===== config.mk =====
export PLATFORM = ihp-sg13g2
export DESIGN_NAME = muldiv_sequencer
export DESIGN_NICKNAME = d
export VERILOG_FILES = /design/src/rtl/muldiv_pkg.sv /design/src/rtl/muldiv_wait_cnt.sv /design/src/rtl/muldiv_sequencer.sv
export SDC_FILE = /design/constraint.sdc
export NUM_CORES = 1
export LEC_CHECK = 0
export BUFFER_PORTS_ARGS = -buffer_cell sg13g2_buf_2
export CAP_MARGIN = 10
export CORE_MARGIN = 22
export CORE_UTILIZATION = 45
export DETAILED_ROUTE_END_ITERATION = 8
export GPL_TIMING_DRIVEN = 0
export MAX_ROUTING_LAYER = Metal4
export PLACE_DENSITY_LB_ADDON = 0.1
export SKIP_LAST_GASP = 1
export SYNTH_ARGS = -nofsm -noshare
export SYNTH_HDL_FRONTEND = slang
export SYNTH_HIERARCHICAL = 1
export SYNTH_SLANG_ARGS = --single-unit

===== constraint.sdc =====
create_clock -name clk -period 1.5 [get_ports clk]
set_clock_uncertainty 0.15 [all_clocks]
set_input_delay 0.15 -clock clk [delete_from_list [all_inputs] [get_ports clk]]
set_output_delay 0.15 -clock clk [all_outputs]
set_load 0.02 [all_outputs]

===== src/rtl/muldiv_pkg.sv =====
// Shared types and constants for the MULT/DIV sequencer and its helpers.
package muldiv_pkg;

  // Sequencer states
  typedef enum logic [2:0] {
    ST_IDLE  = 3'd0,
    ST_START = 3'd1,
    ST_WAIT  = 3'd2,
    ST_WRITE = 3'd3,
    ST_ERR   = 3'd4
  } muldiv_state_t;

  // Operation select encoding on req_op
  localparam logic OP_MULT = 1'b0;
  localparam logic OP_DIV  = 1'b1;

  // Default bound on the number of WAIT cycles
  localparam int unsigned MULDIV_TIMEOUT_DEFAULT = 64;

  // A DIV with a zero divisor never reaches the engine
  function automatic logic is_div_by_zero(input logic op, input logic divisor_zero);
    return (op == OP_DIV) && divisor_zero;
  endfunction

endpackage


===== src/rtl/muldiv_wait_cnt.sv =====
// Saturating wait counter: cleared on clr, counts on en, holds at TIMEOUT-1.
module muldiv_wait_cnt
  import muldiv_pkg::*;
#(
  parameter int unsigned TIMEOUT = MULDIV_TIMEOUT_DEFAULT,
  parameter int unsigned CNT_W   = $clog2(TIMEOUT)
) (
  input  logic             clk,
  input  logic             reset,
  input  logic             clr,
  input  logic             en,
  output logic [CNT_W-1:0] count,
  output logic             expired
);

  localparam logic [CNT_W-1:0] LAST = CNT_W'(TIMEOUT - 1);

  logic [CNT_W-1:0] count_q, count_d;

  // Next count: clear wins, otherwise increment until the last value
  always_comb begin
    count_d = count_q;
    if (clr) begin
      count_d = '0;
    end else if (en && (count_q != LAST)) begin
      count_d = count_q + CNT_W'(1);
    end
  end

  // Count register with synchronous active-low reset
  always_ff @(posedge clk) begin
    if (!reset) begin
      count_q <= '0;
    end else begin
      count_q <= count_d;
    end
  end

  assign count   = count_q;
  assign expired = (count_q == LAST);

endmodule


===== src/rtl/muldiv_sequencer.sv =====
// Owns the shared multiplier/divider pair and the HI/LO write path: accepts
// one MULT/DIV request, starts the selected engine, waits (bounded) for its
// result and commits HI/LO in a single cycle.
module muldiv_sequencer
  import muldiv_pkg::*;
#(
  parameter int unsigned WIDTH   = 32,
  parameter int unsigned TIMEOUT = MULDIV_TIMEOUT_DEFAULT,
  parameter int unsigned CNT_W   = $clog2(TIMEOUT)
) (
  input  logic             clk,
  input  logic             reset,
  input  logic             req_valid,
  output logic             req_ready,
  input  logic             req_op,
  input  logic [WIDTH-1:0] req_a,
  input  logic [WIDTH-1:0] req_b,
  output logic [WIDTH-1:0] eng_a,
  output logic [WIDTH-1:0] eng_b,
  output logic             mult_start,
  output logic             div_start,
  input  logic             mult_ready,
  input  logic             div_ready,
  input  logic [WIDTH-1:0] mult_hi,
  input  logic [WIDTH-1:0] mult_lo,
  input  logic [WIDTH-1:0] div_hi,
  input  logic [WIDTH-1:0] div_lo,
  output logic             hi_wr,
  output logic             lo_wr,
  output logic [WIDTH-1:0] hi_data,
  output logic [WIDTH-1:0] lo_data,
  output logic             done,
  output logic             div_zero,
  output logic             timeout,
  output logic             busy
);

  muldiv_state_t state_q, state_d;

  logic             op_q, op_d;
  logic [WIDTH-1:0] a_q, a_d;
  logic [WIDTH-1:0] b_q, b_d;
  logic [WIDTH-1:0] hi_q, hi_d;
  logic [WIDTH-1:0] lo_q, lo_d;

  // Pulse outputs are flops loaded from the next-state decode, so they are
  // glitch-free and forced low by the same reset that sends state to IDLE.
  logic mult_start_q, mult_start_d;
  logic div_start_q,  div_start_d;
  logic write_q,      write_d;
  logic div_zero_q,   div_zero_d;
  logic timeout_q,    timeout_d;

  logic             cnt_clr;
  logic             cnt_en;
  logic             cnt_expired;
  logic [CNT_W-1:0] cnt_count;
  logic             sel_ready;
  logic             unused_cnt;

  muldiv_wait_cnt #(
    .TIMEOUT (TIMEOUT),
    .CNT_W   (CNT_W)
  ) u_wait_cnt (
    .clk     (clk),
    .reset   (reset),
    .clr     (cnt_clr),
    .en      (cnt_en),
    .count   (cnt_count),
    .expired (cnt_expired)
  );

  // Only the expiry flag steers the FSM; the raw count is for observation
  assign unused_cnt = ^cnt_count;

  // Only the engine selected by the latched op may complete the operation
  assign sel_ready = (op_q == OP_DIV) ? div_ready : mult_ready;

  // Next-state, datapath capture and pulse decode
  always_comb begin
    state_d      = state_q;
    op_d         = op_q;
    a_d          = a_q;
    b_d          = b_q;
    hi_d         = hi_q;
    lo_d         = lo_q;
    cnt_clr      = 1'b0;
    cnt_en       = 1'b0;
    mult_start_d = 1'b0;
    div_start_d  = 1'b0;
    write_d      = 1'b0;
    div_zero_d   = 1'b0;
    timeout_d    = 1'b0;

    unique case (state_q)
      ST_IDLE: begin
        if (req_valid) begin
          op_d = req_op;
          a_d  = req_a;
          b_d  = req_b;
          if (is_div_by_zero(req_op, req_b == '0)) begin
            state_d    = ST_ERR;
            div_zero_d = 1'b1;
          end else begin
            state_d = ST_START;
            if (req_op == OP_DIV) begin
              div_start_d = 1'b1;
            end else begin
              mult_start_d = 1'b1;
            end
          end
        end
      end
      ST_START: begin
        cnt_clr = 1'b1;
        state_d = ST_WAIT;
      end
      ST_WAIT: begin
        cnt_en = 1'b1;
        if (sel_ready) begin
          if (op_q == OP_DIV) begin
            hi_d = div_hi;
            lo_d = div_lo;
          end else begin
            hi_d = mult_hi;
            lo_d = mult_lo;
          end
          state_d = ST_WRITE;
          write_d = 1'b1;
        end else if (cnt_expired) begin
          state_d   = ST_IDLE;
          timeout_d = 1'b1;
        end
      end
      ST_WRITE: begin
        state_d = ST_IDLE;
      end
      ST_ERR: begin
        state_d = ST_IDLE;
      end
      default: begin
        state_d = ST_IDLE;
      end
    endcase
  end

  // State, operand/result latches and registered pulses
  always_ff @(posedge clk) begin
    if (!reset) begin
      state_q      <= ST_IDLE;
      op_q         <= OP_MULT;
      a_q          <= '0;
      b_q          <= '0;
      hi_q         <= '0;
      lo_q         <= '0;
      mult_start_q <= 1'b0;
      div_start_q  <= 1'b0;
      write_q      <= 1'b0;
      div_zero_q   <= 1'b0;
      timeout_q    <= 1'b0;
    end else begin
      state_q      <= state_d;
      op_q         <= op_d;
      a_q          <= a_d;
      b_q          <= b_d;
      hi_q         <= hi_d;
      lo_q         <= lo_d;
      mult_start_q <= mult_start_d;
      div_start_q  <= div_start_d;
      write_q      <= write_d;
      div_zero_q   <= div_zero_d;
      timeout_q    <= timeout_d;
    end
  end

  assign req_ready  = (state_q == ST_IDLE);
  assign busy       = (state_q != ST_IDLE);
  assign eng_a      = a_q;
  assign eng_b      = b_q;
  assign mult_start = mult_start_q;
  assign div_start  = div_start_q;
  assign hi_wr      = write_q;
  assign lo_wr      = write_q;
  assign done       = write_q;
  assign hi_data    = hi_q;
  assign lo_data    = lo_q;
  assign div_zero   = div_zero_q;
  assign timeout    = timeout_q;

endmodule


==> results of run 1 <==
metal layers:
layer | vias up | share of wire | routed length [um] | GRT usage
Metal5 | - | 0 | 0 | -
Metal1 | 3936 | - | - | -
Metal2 | 3746 | 0.52 | 23100 | 0.311
Metal4 | 0 | 0.054 | 2410 | 0.0130
Metal3 | 291 | 0.42 | 18800 | 0.184
state kept, by name, summed over array words and instances, names as in the netlist:
register          flops
lo_data              32
u_wait_cnt/count      6
hi_data              32
eng_b                32
eng_a                32
div_start             1
op_q                  1
div_zero              1
timeout               1
done                  1
state_q               3
mult_start            1
worst paths after layout:
| kind | cells after the start | from | to | slack [ps] |
|---|---|---|---|---|
| max | 7 | op_q | hi_data[2] | 50 |
| min | 5 | reset | lo_data[0] | 30 |
| max reg2reg | 7 | op_q | hi_data[2] | 50 |
| min reg2reg | 2 | eng_a[12] | eng_a[12] | 140 |
cell families after synthesis:
kind of cell / after synthesis / synth area share
simple gates: 377 / 0.262
flops: 143 / 0.527
compound gates: 73 / 0.0502
mux: 65 / 0.0888
buf+inv: 62 / 0.0713
other cells: 2 / 0.00109
area by class of cell:
cell class                 count  area, um2  share of cell area
tie                          143       1040              0.0456
clock buffer                  49       1500              0.0660
inverter                       6       34.5             0.00151
clock inverter                15       81.6             0.00358
multi-input combinational    515       5350               0.235
sequential                   143       7010               0.308
buffer                        56        916              0.0402
timing repair buffer         584       6840               0.300
cells in the final DEF (no fill, tap or decap), types with 4 or more instances in the layout:
master	n
nor3_2	52
nor2_1	106
buf_1	48
a21oi_1	69
buf_4	27
tiehi	143
mux2_1	64
nor3_1	22
inv_1	20
dfrbpq_1	140
nor4_1	5
nor2_2	31
dlygate4sd3_1	198
nand2_1	136
buf_2	349
buf_16	25
buf_8	42
nand3_1	4
and3_1	6
what timing repair did:
action,CTS,global route
endpoints found under the setup margin,91,82
pin swaps,2,1
hold buffers,199,0
gates resized for setup,32,24
setup buffers,1,2
endpoints found under the hold margin,142,0
tightest hold or removal path: cells and delay by family:
| family | cells | cell delay, ps |
|---|---|---|
| buffers and inverters | 4 | 310 |
| and+or+nand+nor | 1 | 40 |
power by group:
group / internal, uW / switching [uW] / total (uW)
Sequential: 5460 / 84.9 / 5540
Clock: 3190 / 1410 / 4600
Combinational: 918 / 786 / 1700
stage by stage:
| stage | hold slack (ps) | setup TNS, ps |
|---|---|---|
| finish | 30.6 | 0 |
| floorplan | 55.9 | 0 |
| global route | 44.6 | -6.20 |
| detailed placement | 139 | -27510 |
| global placement | 136 | 0 |
| CTS | 19.5 | 0 |
==> impl_metrics.py, run 1 <==
metrics = {
    "run_status": {
        "outcome": "complete, but fails checks",
        "violations": "fanout limit",
    },
    "pwr": {
        "p_leak_uw": 0.648,
        "vdd_ir_drop_max_mv": 12.0,
        "p_total_uw": 11800,
        "p_per_area_nw_per_um2": 520,
    },
    "yosys": {
        "synth.area.top_cells": "dfrbpq_1 (53%), mux2_1 (8.7%), nand2_1 (7.4%), nor3_2 (6.4%), nor2_1 (5.8%)",
        "ys_top_cells_by_count": "dfrbpq_1 (143), nand2_1 (136), nor2_1 (107), a21oi_1 (71), mux2_1 (64)",
        "netlist_instances": 722,
        "synthDistinctLibCells": 30,
        "ys.flop_type": "dfrbpq_1",
        "ys_seq_area_frac": 0.527,
        "synth_area_um2": 13300,
        "ys_warn_count": 4,
        "synth-seq-cells": 143,
        "syn_avg_cell_area_um2": 18.4,
        "yosysMostFrequentCell": "dfrbpq_1",
        "yosysTopAreaCellShare": 0.527,
        "yosys.area.top_type": "dfrbpq_1",
    },
    "floorplan": {
        "die_x_um": 216,
        "io_pins": 335,
        "initial_core_util": 0.455,
        "well_tap_count": 0,
        "die_area_um2": 46600,
        "rows": 45,
        "coreArea_um2": 29200,
        "die_h_um": 216,
    },
    "critical_path": {
        "path_common_cell": "buf_8",
        "max_stage_delay_ps": 390,
        "crit_required_ps": 1580,
        "crit_type": "reg -> reg",
        "critPathBufInv": 4,
        "end_kind": "flop",
        "crit_family": "buffers and inverters",
        "arrival_ps": 1530,
        "worst-path-max-fanout": 3,
        "cp_cell_sequence": "buf_8 -> buf_8 -> buf_1 -> mux2_1 -> dlygate4sd3_1 -> nor2_1 -> nor3_2",
        "crit_path_top_delay_cell": "dlygate4sd3_1",
        "start_kind": "flop",
    },
    "clock_network": {
        "clk_latency_ps": 360,
        "cts_tree": "built",
        "cts_root_buf": "buf_8",
        "numCtsBuffers": 49,
        "clkTransAtPathRegs_ps": 30,
        "cts.htree.levels": 5,
        "clk_path_buf_depth": 3,
        "clock-sinks": 143,
    },
    "min_path": {
        "hold_path.class": "in -> reg",
    },
    "placed_design": {
        "dpl_worst_slack_ps": -539,
        "postPlaceCellArea_um2": 17700,
        "post-dp-hpwl_um": 29200,
        "port_buffers": 334,
        "place_inst": 1246,
        "gp_congestion": 0.763,
    },
    "timing": {
        "finalSetupViolations": 0,
        "max_freq_ghz": 0.690,
        "rsz0062_at_grt": "true",
        "drv_fanout": 1,
        "report.final.slew_viol_count": 0,
        "period_minus_slack_ps": 1450,
        "fin_ws_ps": 51.1,
        "slew_headroom": 0.894,
        "tightest_slew_ps": 267,
        "hold_viol_final": 0,
        "period_share": 0.966,
    },
    "final_layout": {
        "drive_above_1_share": 0.355,
        "final_core_util": 0.779,
        "diodes": 0,
        "n_fill_cell": 1096,
        "final_nets": 1696,
        "layoutNonFillerInstCount": 1511,
        "design_area_um2": 22800,
        "areaGrowthSynthToFinish_pct": 71.2,
    },
    "grt": {
        "antenna_found_initial": 0,
        "grt_pass1_vias": 8527,
        "grt_max_degree": 17,
        "grt_util_all_layers": 0.171,
        "grt-ovfl-total": 0,
        "grt_pass1_wl_um": 63500,
    },
    "routing": {
        "drc": 0,
        "dr.pass1.iters": 4,
        "vias": 7973,
        "drtAntennaViolNets": 0,
        "wirelength_um": 44400,
        "via_per_inst": 5.28,
        "drt_iter0_drc": 362,
        "avgRoutedWirePerCell_um": 29.4,
    },
    "flow_run": {
        "maxCapViolations": 0,
    },
}
Note: power is estimated with default switching activity, not from simulation.
==> inputs of run 2 (changes only) <==
clock period = 1.9 ns   (was 1.5 ns; I/O delays follow)
==> run 2 against run 1 <==
Against the previous run:
- the run still ends with fanout limit unresolved
- global-route usage down 0.48 points
- core utilization down 1.1 points
- non-clock buffer count down 8
- sequential cell count unchanged
- register-to-register slack better by 70 ps
- critical path type unchanged
- critical endpoint is now eng_b[19]
- largest cell class unchanged
- highest routed layer unchanged
==> impl_metrics.py, run 2 (synthesis results as in run 1) <==
metrics = {
    "run_status": {
        "outcome": "complete, but fails checks",
        "violations": "fanout limit",
    },
    "floorplan": {
        "rows": 45,
        "die_x_um": 216,
        "die_h_um": 216,
        "initial_core_util": 0.455,
        "well_tap_count": 0,
        "coreArea_um2": 29200,
        "die_area_um2": 46600,
        "io_pins": 335,
    },
    "timing": {
        "tightest_slew_ps": 318,
        "max_freq_ghz": 0.561,
        "finalSetupViolations": 0,
        "fin_ws_ps": 117,
        "period_share": 0.938,
        "report.final.slew_viol_count": 0,
        "period_minus_slack_ps": 1780,
        "hold_viol_final": 0,
        "drv_fanout": 1,
        "slew_headroom": 0.873,
        "whs_ps": 16.3,
        "rsz0062_at_grt": "true",
    },
    "placed_design": {
        "gp_congestion": 0.763,
        "dpl_worst_slack_ps": -139,
        "port_buffers": 334,
        "post-dp-hpwl_um": 29200,
    },
    "clock_network": {
        "numCtsBuffers": 49,
        "clkTransAtPathRegs_ps": 30,
        "clk_path_buf_depth": 3,
        "cts_tree": "built",
        "cts_root_buf": "buf_8",
        "cts.htree.levels": 5,
        "clk_latency_ps": 360,
        "clock-sinks": 143,
    },
    "grt": {
        "grt_pass1_vias": 8438,
        "grt_util_all_layers": 0.166,
        "grt-ovfl-total": 0,
        "antenna_found_initial": 0,
        "grt_pass1_wl_um": 62200,
        "grt_max_degree": 17,
    },
    "critical_path": {
        "crit_required_ps": 1970,
        "start_kind": "flop",
        "r2r_slack_ps": 120,
        "worst-path-max-fanout": 8,
        "crit_type": "reg -> reg",
        "end_kind": "flop",
        "arrival_ps": 1860,
    },
    "pwr": {
        "p_int_uw": 7530,
        "seqPwrFrac": 0.470,
        "pwr-share-comb": 0.140,
        "vdd_ir_drop_max_mv": 13.6,
        "p_sw_frac": 0.191,
        "p_switching_uw": 1780,
        "clkPwrFrac": 0.390,
        "p_total_uw": 9310,
        "p_leak_uw": 0.658,
        "p_per_area_nw_per_um2": 415,
    },
    "routing": {
        "drt_iter0_drc": 393,
        "wl_metal2_um": 22600,
        "wl_metal4_um": 1660,
        "drc": 0,
        "dr.pass1.iters": 5,
        "drtAntennaViolNets": 0,
        "via_per_inst": 5.24,
        "wl_metal3_um": 18200,
        "avgRoutedWirePerCell_um": 28.2,
        "wirelength_um": 42400,
        "vias": 7870,
    },
    "final_layout": {
        "final_core_util": 0.768,
        "diodes": 0,
        "drive_above_1_share": 0.336,
        "areaGrowthSynthToFinish_pct": 68.7,
        "final_nets": 1688,
        "final_common_cell": "buf_2",
        "mostFrequentLayoutCells": "buf_2 (340), dlygate4sd3_1 (192), dfrbpq_1 (143), tiehi (143), nand2_1 (136)",
    },
    "flow_run": {
        "maxCapViolations": 0,
    },
    "min_path": {
        "hold_path.class": "in -> reg",
    },
}
run 2: changes by cell type in the layout (fill, tap and decap cells not counted), moves of 3 or more:
cell,before,now
buf_1,48,72
buf_4,27,14
buf_2,349,340
dlygate4sd3_1,198,192
buf_8,42,39
dfrbpq_1,140,143
dfrbpq_2,3,0
run 2: stage by stage:
step                      std cells  area [um2]  setup TNS, ps
final                          1503       22400              0
after global routing           1503       22400          -16.9
after CTS                      1502       22400              0
after detailed placement       1246       17700          -3640
after global placement         1197       17400              0
after floorplan                 863       14300              0
run 2: area by class of cell:
cell class / count / area [um2]
Sequential cell: 143 / 7010
Fill cell: 1112 / 6780
Timing Repair Buffer: 576 / 6540
Multi-Input combinational cell: 515 / 5330
Clock buffer: 49 / 1500
Tie cell: 143 / 1040
Buffer: 56 / 914
Clock inverter: 15 / 81.6
Inverter: 6 / 34.5
run 2: timing repair:
item	4_1_cts	5_1_grt
resized for setup	1	1
endpoints found under the setup margin	40	4
hold buffers	192	0
pin swaps	0	1
endpoints found under the hold margin	139	0
setup buffers	0	1
run 2: power by group through the flow:
stage	clock, uW	combinational (uW)	sequential [uW]
final	3630	1310	4370
after global routing	3790	1400	4380
after CTS	3650	1270	4370
after detailed placement	0	1000	4400
after global placement	0	961	4390
after floorplan	0	476	4480
run 2: metal layers:
layer,part of all wire,GRT usage
Metal2,0.53,0.305
Metal3,0.43,0.182
Metal4,0.039,0.00581
Metal5,0,-
run 2: worst paths after layout:
kind                            startpoint     endpoint  depth (start not counted)
worst max-delay path            state_q[1]    eng_b[19]                          9
worst min-delay path            div_hi[29]  hi_data[29]                          4
worst max register to register  state_q[1]    eng_b[19]                          9
worst min register to register   eng_a[12]    eng_a[12]                          2
run 2: worst max-delay path: stages (launching register included):
cell,delay [ps]
dfrbpq_1,220
nor3_2,200
and2_1,140
buf_4,110
buf_8,80
buf_1,200
buf_8,130
buf_1,180
nand2_1,120
a21oi_1,120
==> inputs of run 3 (changes only) <==
CORE_MARGIN = default   (was 22)
clock period = 1.54 ns   (was 1.9 ns; I/O delays follow)
==> run 3 against run 2 <==
Against the previous run:
- the flow still finishes with violations (fanout limit)
- non-clock buffer count grew 10
- first-iteration DRC count shrank 16%
- sequential power grew 23%
- clock power grew 23%
- register-to-register slack lost 30 ps
- via count shrank 1.5%
- routed wire length shrank 3.1%
- power grew 23%
- maximum frequency grew 22%
- count of clock-buffer cells in the layout is the same
==> impl_metrics.py, run 3 (synthesis results as in run 1) <==
metrics = {
    "critical_path": {
        "r2r_slack_ps": 80,
        "crit_path_top_delay_cell": "dlygate4sd3_1",
        "crit_type": "reg -> reg",
        "worst-path-max-fanout": 8,
        "path_common_cell": "buf_8",
        "end_kind": "flop",
        "start_kind": "flop",
        "ff2ff_path_depth": 7,
        "arrival_ps": 1560,
        "crit_required_ps": 1640,
        "max_stage_delay_ps": 390,
        "cp_cell_sequence": "buf_8 -> buf_8 -> buf_2 -> mux2_1 -> dlygate4sd3_1 -> nor2_1 -> nor3_1",
    },
    "routing": {
        "via_per_inst": 5.13,
        "dr.pass1.iters": 4,
        "drt_iter0_drc": 329,
        "drc": 0,
        "wirelength_um": 41100,
        "vias": 7755,
        "avgRoutedWirePerCell_um": 27.2,
        "drtAntennaViolNets": 0,
    },
    "run_status": {
        "outcome": "complete, but fails checks",
        "violations": "fanout limit",
    },
    "pwr": {
        "p_per_area_nw_per_um2": 505,
        "p_leak_uw": 0.644,
        "vdd_ir_drop_max_mv": 8.71,
    },
    "floorplan": {
        "rows": 45,
        "die_area_um2": 42800,
        "die_x_um": 207,
        "initial_core_util": 0.456,
        "die_h_um": 207,
        "well_tap_count": 0,
        "coreArea_um2": 29100,
        "io_pins": 335,
    },
    "placed_design": {
        "gp_congestion": 0.751,
        "dpl_worst_slack_ps": -519,
        "port_buffers": 334,
        "post-dp-hpwl_um": 28100,
    },
    "clock_network": {
        "cts_root_buf": "buf_8",
        "numCtsBuffers": 49,
        "clk_path_buf_depth": 3,
        "cts.htree.levels": 5,
        "cts_tree": "built",
        "clock-sinks": 143,
        "clkTransAtPathRegs_ps": 20,
        "clk_latency_ps": 380,
    },
    "timing": {
        "drv_fanout": 1,
        "fin_ws_ps": 83.4,
        "period_minus_slack_ps": 1460,
        "report.final.slew_viol_count": 0,
        "period_share": 0.946,
        "slew_headroom": 0.890,
        "finalSetupViolations": 0,
        "tightest_slew_ps": 276,
        "rsz0062_at_grt": "false",
        "max_freq_ghz": 0.687,
        "hold_viol_final": 0,
        "whs_ps": 29.1,
    },
    "final_layout": {
        "final_common_cell": "buf_2",
        "n_fill_cell": 1100,
        "mostFrequentLayoutCells": "buf_2 (354), dlygate4sd3_1 (199), tiehi (143)",
        "final_nets": 1698,
        "areaGrowthSynthToFinish_pct": 71.1,
        "drive_above_1_share": 0.354,
        "diodes": 0,
    },
    "flow_run": {
        "maxCapViolations": 0,
    },
    "grt": {
        "grt_max_degree": 17,
        "grt_util_all_layers": 0.174,
        "grt_pass1_vias": 8388,
        "antenna_found_initial": 0,
        "grt_pass1_wl_um": 60900,
        "grt-ovfl-total": 0,
    },
    "min_path": {
        "hold_path.class": "in -> reg",
        "whs_path_depth": 5,
    },
}
run 3: what timing repair did:
action,in CTS,in global routing
hold buffers,200,0
gates resized for setup,21,25
gates cloned,0,0
endpoints found under the hold margin,142,0
endpoints found under the setup margin,89,84
pin swaps,1,3
setup buffers,2,2
run 3: power by group:
| group | switching, uW | internal, uW |
|---|---|---|
| clock network | 1350 | 3110 |
| registers | 79.3 | 5310 |
| logic | 746 | 887 |
| total | 2180 | 9310 |
run 3: critical path: cells and delay by family (launching register included):
family        cells  cell delay (ps)
flops             1              180
buf+inv           4              690
mux               1              190
simple gates      2              110
run 3: worst paths after layout:
path / from / to
worst min-delay path: reset / lo_data[0]
worst max register to register: op_q / lo_data[1]
worst min register to register: eng_b[17] / eng_b[17]
worst max-delay path: op_q / lo_data[1]
run 3: layout make-up:
type | instances | area [um2] | share of cell area
clock inverters | 15 | 81.6 | 0.00359
clock buffers | 49 | 1500 | 0.0661
tie cells | 143 | 1040 | 0.0456
plain buffers | 56 | 916 | 0.0403
inverters | 6 | 34.5 | 0.00152
repair buffers | 586 | 6830 | 0.300
multi-input cells | 515 | 5340 | 0.235
flip-flops and latches | 143 | 7010 | 0.308
run 3: per-stage QoR:
step	cells	power [uW]	TNS [ps]	cell area [um2]	utilization
global placement	1197	6600	0	17400	0.595
finish	1513	11500	0	22800	0.781
CTS	1512	11500	0	22600	0.776
detailed placement	1246	6660	-25050	17700	0.608
global route	1513	11900	0	22800	0.781
floorplan	863	6120	0	14300	-
run 3: per-layer routing:
layer,GRT usage,wire (um),vias up
Metal5,-,0,-
Metal4,0.00229,883,0
Metal3,0.195,17800,146
Metal2,0.320,22400,3665
Metal1,-,-,3944
